**src/rtl/fire_alarm_pkg.sv**
```systemverilog
// rtl/fire_alarm_pkg.sv - shared state encodings, countdown command codes and reload value
package fire_alarm_pkg;

  typedef enum logic [2:0] {
    IDLE      = 3'd0,
    VERIFY    = 3'd1,
    COUNTDOWN = 3'd2,
    ALARM     = 3'd3,
    SILENCED  = 3'd4
  } state_t;

  localparam logic [1:0] SIG_LOAD  = 2'b00;
  localparam logic [1:0] SIG_COUNT = 2'b01;
  localparam logic [1:0] SIG_HOLD  = 2'b10;

  localparam int COUNT_RELOAD = 10;

endpackage

```
**src/rtl/sync_2ff.sv**
```systemverilog
// rtl/sync_2ff.sv - two-flop synchronizer for one asynchronous level input
module sync_2ff (
  input  logic i_clk,
  input  logic i_rst_n,
  input  logic i_d,
  output logic o_q
);

  logic r_meta;
  logic r_q;

  always_ff @(posedge i_clk or negedge i_rst_n) begin
    if (!i_rst_n) begin
      r_meta <= 1'b0;
      r_q    <= 1'b0;
    end else begin
      r_meta <= i_d;
      r_q    <= r_meta;
    end
  end

  assign o_q = r_q;

endmodule

```
**src/rtl/fire_alarm_ctrl.sv**
```systemverilog
// rtl/fire_alarm_ctrl.sv - smoke/heat alarm sequencer that drives countdown_10s and the sounders
module fire_alarm_ctrl
  import fire_alarm_pkg::*;
#(
  parameter int TICK_DIV     = 50_000_000,
  parameter int DEBOUNCE_CYC = 1_000,
  parameter int COUNT_W      = 8
) (
  input  logic               i_clk,
  input  logic               i_reset_n,
  input  logic               i_smoke,
  input  logic               i_heat,
  input  logic               i_ack,
  input  logic               i_clear,
  input  logic [COUNT_W-1:0] i_count,
  output logic [1:0]         o_sig,
  output logic               o_buzzer,
  output logic               o_siren,
  output logic               o_sprinkler,
  output logic [2:0]         o_state
);

  localparam int PRE_W = (TICK_DIV > 1) ? $clog2(TICK_DIV) : 1;
  localparam int DEB_W = $clog2(DEBOUNCE_CYC + 1);

  logic w_smoke_s, w_heat_s, w_ack_s, w_clear_s;
  logic w_clear_ok, w_heat_rise, w_tick, w_deb_done;
  state_t r_state, w_next;
  logic r_heat_d;
  logic [PRE_W-1:0] r_pre;
  logic [DEB_W-1:0] r_deb;
  logic [1:0] r_sig;
  logic r_buzzer, r_siren, r_sprinkler;
  logic [2:0] r_state_o;

  sync_2ff u_sync_smoke (.i_clk(i_clk), .i_rst_n(i_reset_n), .i_d(i_smoke), .o_q(w_smoke_s));
  sync_2ff u_sync_heat  (.i_clk(i_clk), .i_rst_n(i_reset_n), .i_d(i_heat),  .o_q(w_heat_s));
  sync_2ff u_sync_ack   (.i_clk(i_clk), .i_rst_n(i_reset_n), .i_d(i_ack),   .o_q(w_ack_s));
  sync_2ff u_sync_clear (.i_clk(i_clk), .i_rst_n(i_reset_n), .i_d(i_clear), .o_q(w_clear_s));

  // Maintenance clear only counts once both sensors have gone quiet.
  assign w_clear_ok  = w_clear_s && !w_smoke_s && !w_heat_s;
  assign w_heat_rise = w_heat_s && !r_heat_d;
  assign w_tick      = (r_pre == PRE_W'(TICK_DIV - 1));
  assign w_deb_done  = (r_deb == DEB_W'(DEBOUNCE_CYC - 1));

  always_comb begin
    w_next = r_state;
    case (r_state)
      IDLE: begin
        if (w_heat_s)       w_next = ALARM;
        else if (w_smoke_s) w_next = VERIFY;
      end
      VERIFY: begin
        if (w_heat_s)        w_next = ALARM;
        else if (!w_smoke_s) w_next = IDLE;
        else if (w_deb_done) w_next = COUNTDOWN;
      end
      COUNTDOWN: begin
        if (w_heat_s)            w_next = ALARM;
        else if (i_count == '0)  w_next = ALARM;
        else if (w_ack_s)        w_next = IDLE;
      end
      ALARM: begin
        if (w_clear_ok)   w_next = IDLE;
        else if (w_ack_s) w_next = SILENCED;
      end
      SILENCED: begin
        if (w_clear_ok)       w_next = IDLE;
        else if (w_heat_rise) w_next = ALARM;
      end
      default: w_next = IDLE;
    endcase
  end

  always_ff @(posedge i_clk or negedge i_reset_n) begin
    if (!i_reset_n) begin
      r_state  <= IDLE;
      r_heat_d <= 1'b0;
      r_pre    <= '0;
      r_deb    <= '0;
    end else begin
      r_state  <= w_next;
      r_heat_d <= w_heat_s;
      // Both counters sit at zero outside their state, so entry always starts clean.
      if (r_state == COUNTDOWN) r_pre <= w_tick ? '0 : r_pre + PRE_W'(1);
      else                      r_pre <= '0;
      if (r_state == VERIFY && w_smoke_s) r_deb <= r_deb + DEB_W'(1);
      else                                r_deb <= '0;
    end
  end

  always_ff @(posedge i_clk or negedge i_reset_n) begin
    if (!i_reset_n) begin
      r_sig       <= SIG_LOAD;
      r_buzzer    <= 1'b0;
      r_siren     <= 1'b0;
      r_sprinkler <= 1'b0;
      r_state_o   <= 3'd0;
    end else begin
      r_sig       <= SIG_LOAD;
      r_buzzer    <= 1'b0;
      r_siren     <= 1'b0;
      r_sprinkler <= 1'b0;
      r_state_o   <= r_state;
      case (r_state)
        COUNTDOWN: begin
          r_buzzer <= 1'b1;
          r_sig    <= w_tick ? SIG_COUNT : SIG_HOLD;
        end
        ALARM: begin
          r_siren     <= 1'b1;
          r_sprinkler <= 1'b1;
        end
        SILENCED: r_sprinkler <= 1'b1;
        default: ;
      endcase
    end
  end

  assign o_sig       = r_sig;
  assign o_buzzer    = r_buzzer;
  assign o_siren     = r_siren;
  assign o_sprinkler = r_sprinkler;
  assign o_state     = r_state_o;

endmodule

```
**config.mk**
```make
export PLATFORM = asap7
export DESIGN_NAME = fire_alarm_ctrl
export DESIGN_NICKNAME = d
export VERILOG_FILES = /design/src/rtl/fire_alarm_pkg.sv /design/src/rtl/sync_2ff.sv /design/src/rtl/fire_alarm_ctrl.sv
export SDC_FILE = /design/constraint.sdc
export NUM_CORES = 1
export LEC_CHECK = 0
export BUFFER_PORTS_ARGS = -buffer_cell BUFx3_ASAP7_75t_R
export CAP_MARGIN = 25
export CORE_AREA = 1 1 12.8 13
export CORNER = BC
export DETAILED_ROUTE_END_ITERATION = 12
export DIE_AREA = 0 0 13.8 14
export GPL_TIMING_DRIVEN = 0
export SLEW_MARGIN = 30
export SYNTH_ARGS = -nofsm -noshare
export SYNTH_HDL_FRONTEND = slang
export SYNTH_HIERARCHICAL = 1
export SYNTH_MINIMUM_KEEP_SIZE = 0
export SYNTH_SLANG_ARGS = --single-unit
```
**constraint.sdc**
```tcl
# times in ps, capacitances in fF
create_clock -name i_clk -period 400 [get_ports i_clk]
set_clock_uncertainty 10 [all_clocks]
set_input_delay 0 -clock i_clk [delete_from_list [all_inputs] [get_ports i_clk]]
set_output_delay 0 -clock i_clk [all_outputs]
set_load 0.5 [all_outputs]
```
==> results of run 1 <==
## registers in the layout (all words and copies together) (netlist names)
| name | count |
|---|---|
| u_sync_clear/r_meta | 1 |
| u_sync_smoke/o_q | 1 |
| o_buzzer | 1 |
| r_pre | 26 |
| o_sig | 2 |
| r_deb | 10 |
| u_sync_ack/r_meta | 1 |
| u_sync_heat/r_meta | 1 |
| r_heat_d | 1 |
| r_state | 3 |
| u_sync_smoke/r_meta | 1 |
| o_siren | 1 |
| u_sync_ack/o_q | 1 |
| u_sync_clear/o_q | 1 |
| o_sprinkler | 1 |
| u_sync_heat/o_q | 1 |
| o_state | 3 |
## tightest hold or removal path, cell delays in order
cell,delay (ps)
BUFx2,10
BUFx3,11
BUFx2,63
## metrics by stage
stage	instance area, um^2	hold slack, ps	utilization	setup slack (ps)
6_report	47.1	-4.26	0.337	114
5_1_grt	47.1	0.179	0.337	107
4_1_cts	47.1	4.30	0.337	114
3_5_place_dp	44.4	-9.76	0.317	118
3_3_place_gp	44.4	-9.77	0.317	119
2_1_floorplan	39.9	-26.9	-	130
## worst min-delay path by stage
stage               cells past startpoint      start  slack (ps)                end
floorplan                               0  i_reset_n         -27           o_buzzer
global placement                        1      i_ack         -10  u_sync_ack/r_meta
detailed placement                      1      i_ack         -10  u_sync_ack/r_meta
CTS                                     3  i_reset_n           4           r_deb[5]
global route                            3  i_reset_n         0.2           r_deb[5]
finish                                  3  i_reset_n          -4           r_deb[5]
## logic make-up (layout without fill, tap and decap cells)
kind of cell	count (synthesis)	count (layout)
buf+inv	34	89
compound gates	17	17
simple gates	117	117
other cells	5	56
flops	56	56
xor+xnor	8	8
## layer usage
metal,up-vias,track usage,wire [um]
M1,934,-,-
M2,1317,0.0886,252
M3,80,0.0770,280
M4,19,0.0106,33
M5,0,0.0140,19
M6,0,0,0
M7,-,0,0
## placed cells by master (no fill, tap or decap), types with 6 or more instances in the layout
cell,n
DFFASRHQNx1,56
TIEHIx1,56
AND3x1,31
BUFx2,31
NAND2x1,24
INVx1,21
BUFx3,21
AND2x2,11
OR3x1,10
INVx3,9
OR4x1,8
NOR2x1,7
OR3x4,6
OAI21x1,6
XOR2x2,6
## layout make-up
class	instances	area (um^2)	share of cell area
Tap cell	88	2.57	0.0545
Inverter	29	1.50	0.0319
Buffer	5	0.365	0.00774
Clock buffer	6	0.685	0.0145
Clock inverter	2	0.175	0.00371
Timing Repair Buffer	47	3.73	0.0792
Multi-Input combinational cell	142	14.4	0.306
Sequential cell	56	21.2	0.451
Tie cell	56	2.45	0.0520
## power groups by stage
stage               sequential (mW)  clock, mW  combinational, mW
floorplan                     0.194          0              0.101
global placement              0.196          0              0.138
detailed placement            0.197          0              0.139
CTS                           0.192      0.116              0.145
global route                  0.193      0.122              0.152
finish                        0.191      0.113              0.144
## what timing repair did
| item | in CTS | in global routing |
|---|---|---|
| endpoints found under the hold margin | 60 | 0 |
| setup endpoints to repair | 0 | 0 |
| resized for setup | 0 | 0 |
| setup buffers | 0 | 0 |
| hold buffers | 26 | 0 |
==> metrics.txt, run 1 <==
status complete, but fails checks; failing checks hold timing; area share of the largest cell type after synthesis 0.563; Reg2Reg Depth 6; simple-gate portion of the synthesized area 0.292; max incr delay on CP 57 ps; CTS tree done; Period minus WS final 286 ps; Comb pwr share 0.321; Sw Ratio 0.361; Setup crit end kind register; Worst Setup SP r_pre[0]; Crit Path Class reg -> reg; diode count 0; Finished Layout Cells 431; layout overhead on the synthesized area 24.9%; DR vias 2350; Leak 20.7 nW; synth cell count leaders 56 x DFFASRHQNx1, 31 x AND3x1, 24 x NAND2x1; RSZ-0062 raised after global routing no; fin crit share 0.716; P_int 287 uW; clock latency on the worst-skew pair 45 ps; Rel. slew slack 0.398; Clock transition at path regs 23 ps; vias in the first global route 2282; reg-to-reg slack, setup 114 ps; Detailed Routing Iterations Pass 1 2; count of final max-slew check failures 0; cts bufs inserted 5; Synth async-reset ratio 1.00; # nets final 356; sequential power share 0.427; gpl congestion 0.520; Syn Area/Cell 0.159 um^2; Seq cells post-synth 56; delay-heaviest family, CP simple AND/OR/NAND/NOR gates; Via density 5.45; instance count on the critical path 6; first-pass GRT wire length 1000 um; setup TNS 0 ps; io pins 22; Worst Path Buf+Inv 0; HPWL Detailed 411 um; Routed Antenna Nets 0; grt total ovfl 0; sequential area share after synthesis 0.563; critical path peak fanout 6; cell area after synthesis 37.7 um^2; Post-synth top flop DFFASRHQNx1; Total Power 449 uW; dominant cells by area after synthesis DFFASRHQNx1 56%, AND3x1 7.2%, NAND2x1 5.6%; CP Launch Type register; core box area 140 um^2; area fraction in compound gates after synthesis 0.0557; CP endpoint r_pre[18]; Final Setup Violations 0; GRT Total Usage 0.0389; die extent in y 14 um; Starting Density 0.270; Data arrival, critical path 309 ps; clk sinks 56; largest family of logic cells by synthesized area simple AND/OR/NAND/NOR gates; fmax 3490 MHz; largest net degree at the start of global routing 57; Site Rows 44; Max VDD drop 0.00232 V; DRC 0; CP max stage cell DFFASRHQNx1; Die X 13.8 um; H-tree levels 2; total length of routed wires 586 um; leading area contributor after synthesis DFFASRHQNx1; post-synthesis xor/xnor area fraction 0.0344; Clock Tree Root BUFx4; Placed Cells 397; PwrDens 9520 nW/um^2; worst hold path type in -> async; drt wl/cell 1.36 um; share of cells above drive strength 1 0.318; r2r endpoint r_pre[18]; initial drt markers 99; data required time of the worst path 422 ps; P_sw 162 uW; cell-by-cell trace of the critical path OR5x1 -> OR4x2 -> OR3x4 -> OR4x1 -> XOR2x2 -> AND2x2; Tightest Pin Transition 193 ps; count leader, synth DFFASRHQNx1; Clk network pwr share 0.253; # port buffers 21; fillers 694; Clock Path Buffers 2; die area 193 um^2; post-synthesis adder-cell area fraction 0; Synth cell types 29; reg-to-reg startpoint r_pre[0]; Syn Inst Count 237; Hold Violations, Final 4; YS warnings 36; Min Hold Slack -4.26 ps; max cap viols 0
No activity file was read; power rests on OpenSTA's default activity.
==> run 2: changes to the inputs <==
==> constraint.sdc (replaced) <==
# times in ps, capacitances in fF
create_clock -name i_clk -period 250 [get_ports i_clk]
set_clock_uncertainty 10 [all_clocks]
set_input_delay 0 -clock i_clk [delete_from_list [all_inputs] [get_ports i_clk]]
set_output_delay 0 -clock i_clk [all_outputs]
set_load 0.5 [all_outputs]
==> metrics.txt, run 2 (synthesized netlist as in run 1, its figures left out) <==
status complete, but fails checks; failing checks hold timing, setup timing; diode count 0; # port buffers 21; Data arrival, critical path 277 ps; reg-to-reg startpoint r_pre[3]; reg-to-reg slack, setup -5 ps; Routed Antenna Nets 0; largest net degree at the start of global routing 57; Period minus WS final 255 ps; HPWL Detailed 393 um; Hold Violations, Final 3; DR vias 2419; Min Hold Slack -2.12 ps; Rel. slew slack 0.440; Detailed Routing Iterations Pass 1 2; layout overhead on the synthesized area 29.3%; core box area 140 um^2; Clock Tree Root BUFx4; r2r endpoint r_pre[18]; drt wl/cell 1.31 um; Crit Path Class reg -> reg; io pins 22; count of final max-slew check failures 0; Clock Path Buffers 2; Top Registers r_pre x26, r_deb x10; Final Setup Violations 3; GRT Total Usage 0.0396; Site Rows 44; CTS tree done; data required time of the worst path 272 ps; total length of routed wires 583 um; PwrDens 15700 nW/um^2; Starting Density 0.270; grt total ovfl 0; first-pass GRT wire length 1020 um; die area 193 um^2; gpl congestion 0.522; Die X 13.8 um; cts bufs inserted 5; Tightest Pin Transition 179 ps; final worst slack -5.10 ps; commonest cells after routing, fill and taps aside 56 x DFFASRHQNx1, 56 x TIEHIx1, 36 x BUFx3, 31 x AND3x1, 30 x BUFx2; fin crit share 1.02; vias in the first global route 2316; Setup crit end kind register; die extent in y 14 um; # nets final 371; H-tree levels 2; CP Launch Type register; Via density 5.42; Leak 23.3 nW; max cap viols 0; clk sinks 56; Placement Setup Slack -24.0 ps; Clock transition at path regs 25 ps; critical path peak fanout 6; RSZ-0062 raised after global routing yes; initial drt markers 44; setup TNS -6.11 ps; Reg2Reg Depth 6; fmax 3920 MHz; DRC 0; Reg with most FFs r_pre; worst hold path type in -> async; clock latency on the worst-skew pair 46 ps; share of cells above drive strength 1 0.346; max reg flops 26; Max VDD drop 0.00395 V
-- run 2: changes by cell type in the layout (fill, tap and decap cells not counted), sizes merged --
cell,delta
BUF,+16
INV,-1
-- run 2: critical path, cell delays in order, from the launching register on --
cell and delay (ps):
DFFASRHQNx1 48, OR5x1 37, OR4x2 39, OR3x4 36, OR4x1 31, XOR2x2 26
AND2x2 14
-- run 2: cell type report --
class,count,area (um^2)
fillers,686,91.1
plain buffers,5,0.437
clock inverters,1,0.102
well taps,88,2.57
tie cells,56,2.45
multi-input cells,142,14.5
flip-flops and latches,56,21.2
repair buffers,62,5.04
inverters,29,1.50
clock buffers,7,0.977
-- run 2: report_power, final --
group,leakage [nW],switching (mW),internal [mW]
logic,16.5,0.125,0.125
registers,5.87,0.0270,0.275
clock network,0.919,0.109,0.106
-- run 2: per-stage QoR --
stage                     cell area, um^2  std cells   util  hold WS [ps]  power, mW
after CTS                            48.0        439  0.344          4.10      0.764
final                                48.8        446  0.349         -2.12      0.766
after global routing                 48.8        446  0.349          3.36      0.798
after floorplan                      39.9        288      -         -26.9      0.473
after detailed placement             44.4        397  0.317         -9.73      0.536
after global placement               44.4        397  0.317         -9.71      0.535
-- run 2: worst max-delay path by stage --
stage	from	endpoint	slack, ps	depth (start not counted)
final	r_pre[3]	r_pre[18]	-5	6
after global routing	r_pre[3]	r_pre[18]	-9	6
after CTS	r_pre[3]	r_pre[18]	-5	6
after detailed placement	r_pre[1]	r_pre[18]	-24	6
after global placement	r_pre[1]	r_pre[18]	-23	6
after floorplan	r_pre[1]	r_pre[18]	-14	6
-- run 2: routing by layer --
layer | up-vias | share of wire | GRT usage | wire [um]
M7 | - | 0 | 0 | 0
M2 | 1333 | 0.42 | 0.0902 | 243
M6 | 0 | 0 | 0 | 0
M3 | 106 | 0.48 | 0.0771 | 281
M5 | 0 | 0.038 | 0.0166 | 22
M4 | 16 | 0.060 | 0.0104 | 35
M1 | 964 | - | - | -
-- run 2: timing repair --
item	in CTS	in global routing
hold endpoints to repair	60	0
hold buffers	26	0
setup buffers	8	7
resized for setup	1	2
endpoints found under the setup margin	11	10
pin swaps	4	10
==> run 3: changes to the inputs <==
--- a/config.mk
+++ b/config.mk
@@ -18,3 +18,4 @@
 export SYNTH_HIERARCHICAL = 1
 export SYNTH_MINIMUM_KEEP_SIZE = 0
 export SYNTH_SLANG_ARGS = --single-unit
+export TNS_END_PERCENT = 50
==> metrics.txt, run 3 (synthesized netlist as in run 1, its figures left out) <==
status complete, but fails checks; failing checks hold timing; max incr delay on CP 47 ps; Setup crit end kind register; Rel. slew slack 0.345; r2r endpoint r_pre[25]; io pins 22; PwrDens 15000 nW/um^2; gpl congestion 0.525; die area 193 um^2; cell-by-cell trace of the critical path OR5x1 -> OR4x2 -> OR4x2 -> OR5x1 -> XNOR2x1 -> AND2x4; post-layout util 0.345; Clock Path Buffers 2; initial drt markers 43; Reg2Reg Depth 6; Leak 22.5 nW; Worst Setup SP r_pre[1]; fin crit share 1.00; setup TNS 0 ps; total length of routed wires 586 um; M3 wire len 289 um; Area after DPL 44.4 um^2; Min Hold Slack -11.4 ps; delay-heaviest family, CP simple AND/OR/NAND/NOR gates; CP endpoint r_pre[25]; drt wl/cell 1.32 um; data required time of the worst path 273 ps; largest net degree at the start of global routing 57; clk sinks 56; cts bufs inserted 5; worst hold path type in -> async; Clock Tree Root BUFx4; M4 wire len 24 um; Reg with most FFs r_pre; reg-to-reg slack, setup 0.02 ps; Worst Path Buf+Inv 0; first-pass GRT wire length 1020 um; Final Setup Violations 0; share of cells above drive strength 1 0.343; post-route cell area 48.2 um^2; Max VDD drop 0.00376 V; GRT Total Usage 0.0397; max reg flops 26; core box area 140 um^2; HPWL Detailed 404 um; Placement Setup Slack -24.9 ps; Detailed Routing Iterations Pass 1 2; critical path peak fanout 6; layout overhead on the synthesized area 27.8%; # nets final 369; reg-to-reg startpoint r_pre[1]; H-tree levels 2; CP max stage cell DFFASRHQNx1; die extent in y 14 um; fmax 4000 MHz; Via density 5.48; CP Launch Type register; count of final max-slew check failures 0; final worst slack 0.0212 ps; Hold Violations, Final 8; Top Registers r_pre x26, r_deb x10; commonest cells after routing, fill and taps aside 56 x DFFASRHQNx1, 56 x TIEHIx1, 34 x BUFx3, 31 x AND3x1, 30 x BUFx2; Tightest Pin Transition 210 ps; Die X 13.8 um; clock latency on the worst-skew pair 46 ps; max cap viols 0; Site Rows 44; DR vias 2435; instance count on the critical path 6; diode count 0; # port buffers 21; Crit Path Class reg -> reg; M2 WL 251 um; Period minus WS final 250 ps; vias in the first global route 2323; Starting Density 0.270; grt total ovfl 0; RSZ-0062 raised after global routing yes; DRC 0; Routed Antenna Nets 0; Clock transition at path regs 23 ps; CTS tree done; Data arrival, critical path 273 ps
## run 3: cell types whose count changed in the layout (fill, tap and decap cells not counted), sizes merged
| cell | change |
|---|---|
| BUF | -4 |
| INV | +2 |
## run 3: layout make-up
cell class	count	area, um^2
multi-input cells	142	14.4
well taps	88	2.57
clock buffers	5	0.510
clock inverters	3	0.277
flip-flops and latches	56	21.2
inverters	29	1.50
repair buffers	60	4.87
fillers	677	91.6
tie cells	56	2.45
plain buffers	5	0.408
## run 3: worst min-delay path by stage
stage	start	end	slack, ps	cells after the start
5_1_grt	i_reset_n	r_deb[6]	3	3
3_3_place_gp	i_ack	u_sync_ack/r_meta	-10	1
6_report	i_reset_n	r_deb[6]	-11	3
3_5_place_dp	i_ack	u_sync_ack/r_meta	-10	1
4_1_cts	i_count[2]	r_state[1]	3	6
2_1_floorplan	i_reset_n	o_buzzer	-27	0
## run 3: through the flow
step | power, mW | std cells
after floorplan | 0.473 | 288
after global placement | 0.535 | 397
after detailed placement | 0.536 | 397
after CTS | 0.723 | 440
after global routing | 0.753 | 444
final | 0.722 | 444
## run 3: worst register-to-register path: cells and delay by family, from the launching register on
kind	cells	stage delay (ps)
XOR/XNOR	1	15
AND/OR/NAND/NOR	5	167
flip-flops	1	47
## run 3: metal layers
metal / global-route usage / share of wire / vias to the layer above
M1: - / - / 960
M2: 0.0892 / 0.43 / 1386
M3: 0.0779 / 0.49 / 69
M4: 0.0104 / 0.041 / 20
M5: 0.0168 / 0.036 / 0
M6: 0 / 0 / 0
M7: 0 / 0 / -
## run 3: timing repair
action | 4_1_cts | 5_1_grt
setup buffers | 9 | 4
hold buffers | 26 | 0
pin swaps | 5 | 10
endpoints found under the hold margin | 60 | 0
gates resized for setup | 1 | 1
setup endpoints to repair | 11 | 10
## run 3: where the power goes
part / leakage, nW / internal [mW] / switching, mW
Sequential: 5.87 / 0.275 / 0.0269
Clock: 0.593 / 0.0574 / 0.115
Combinational: 16.1 / 0.123 / 0.124
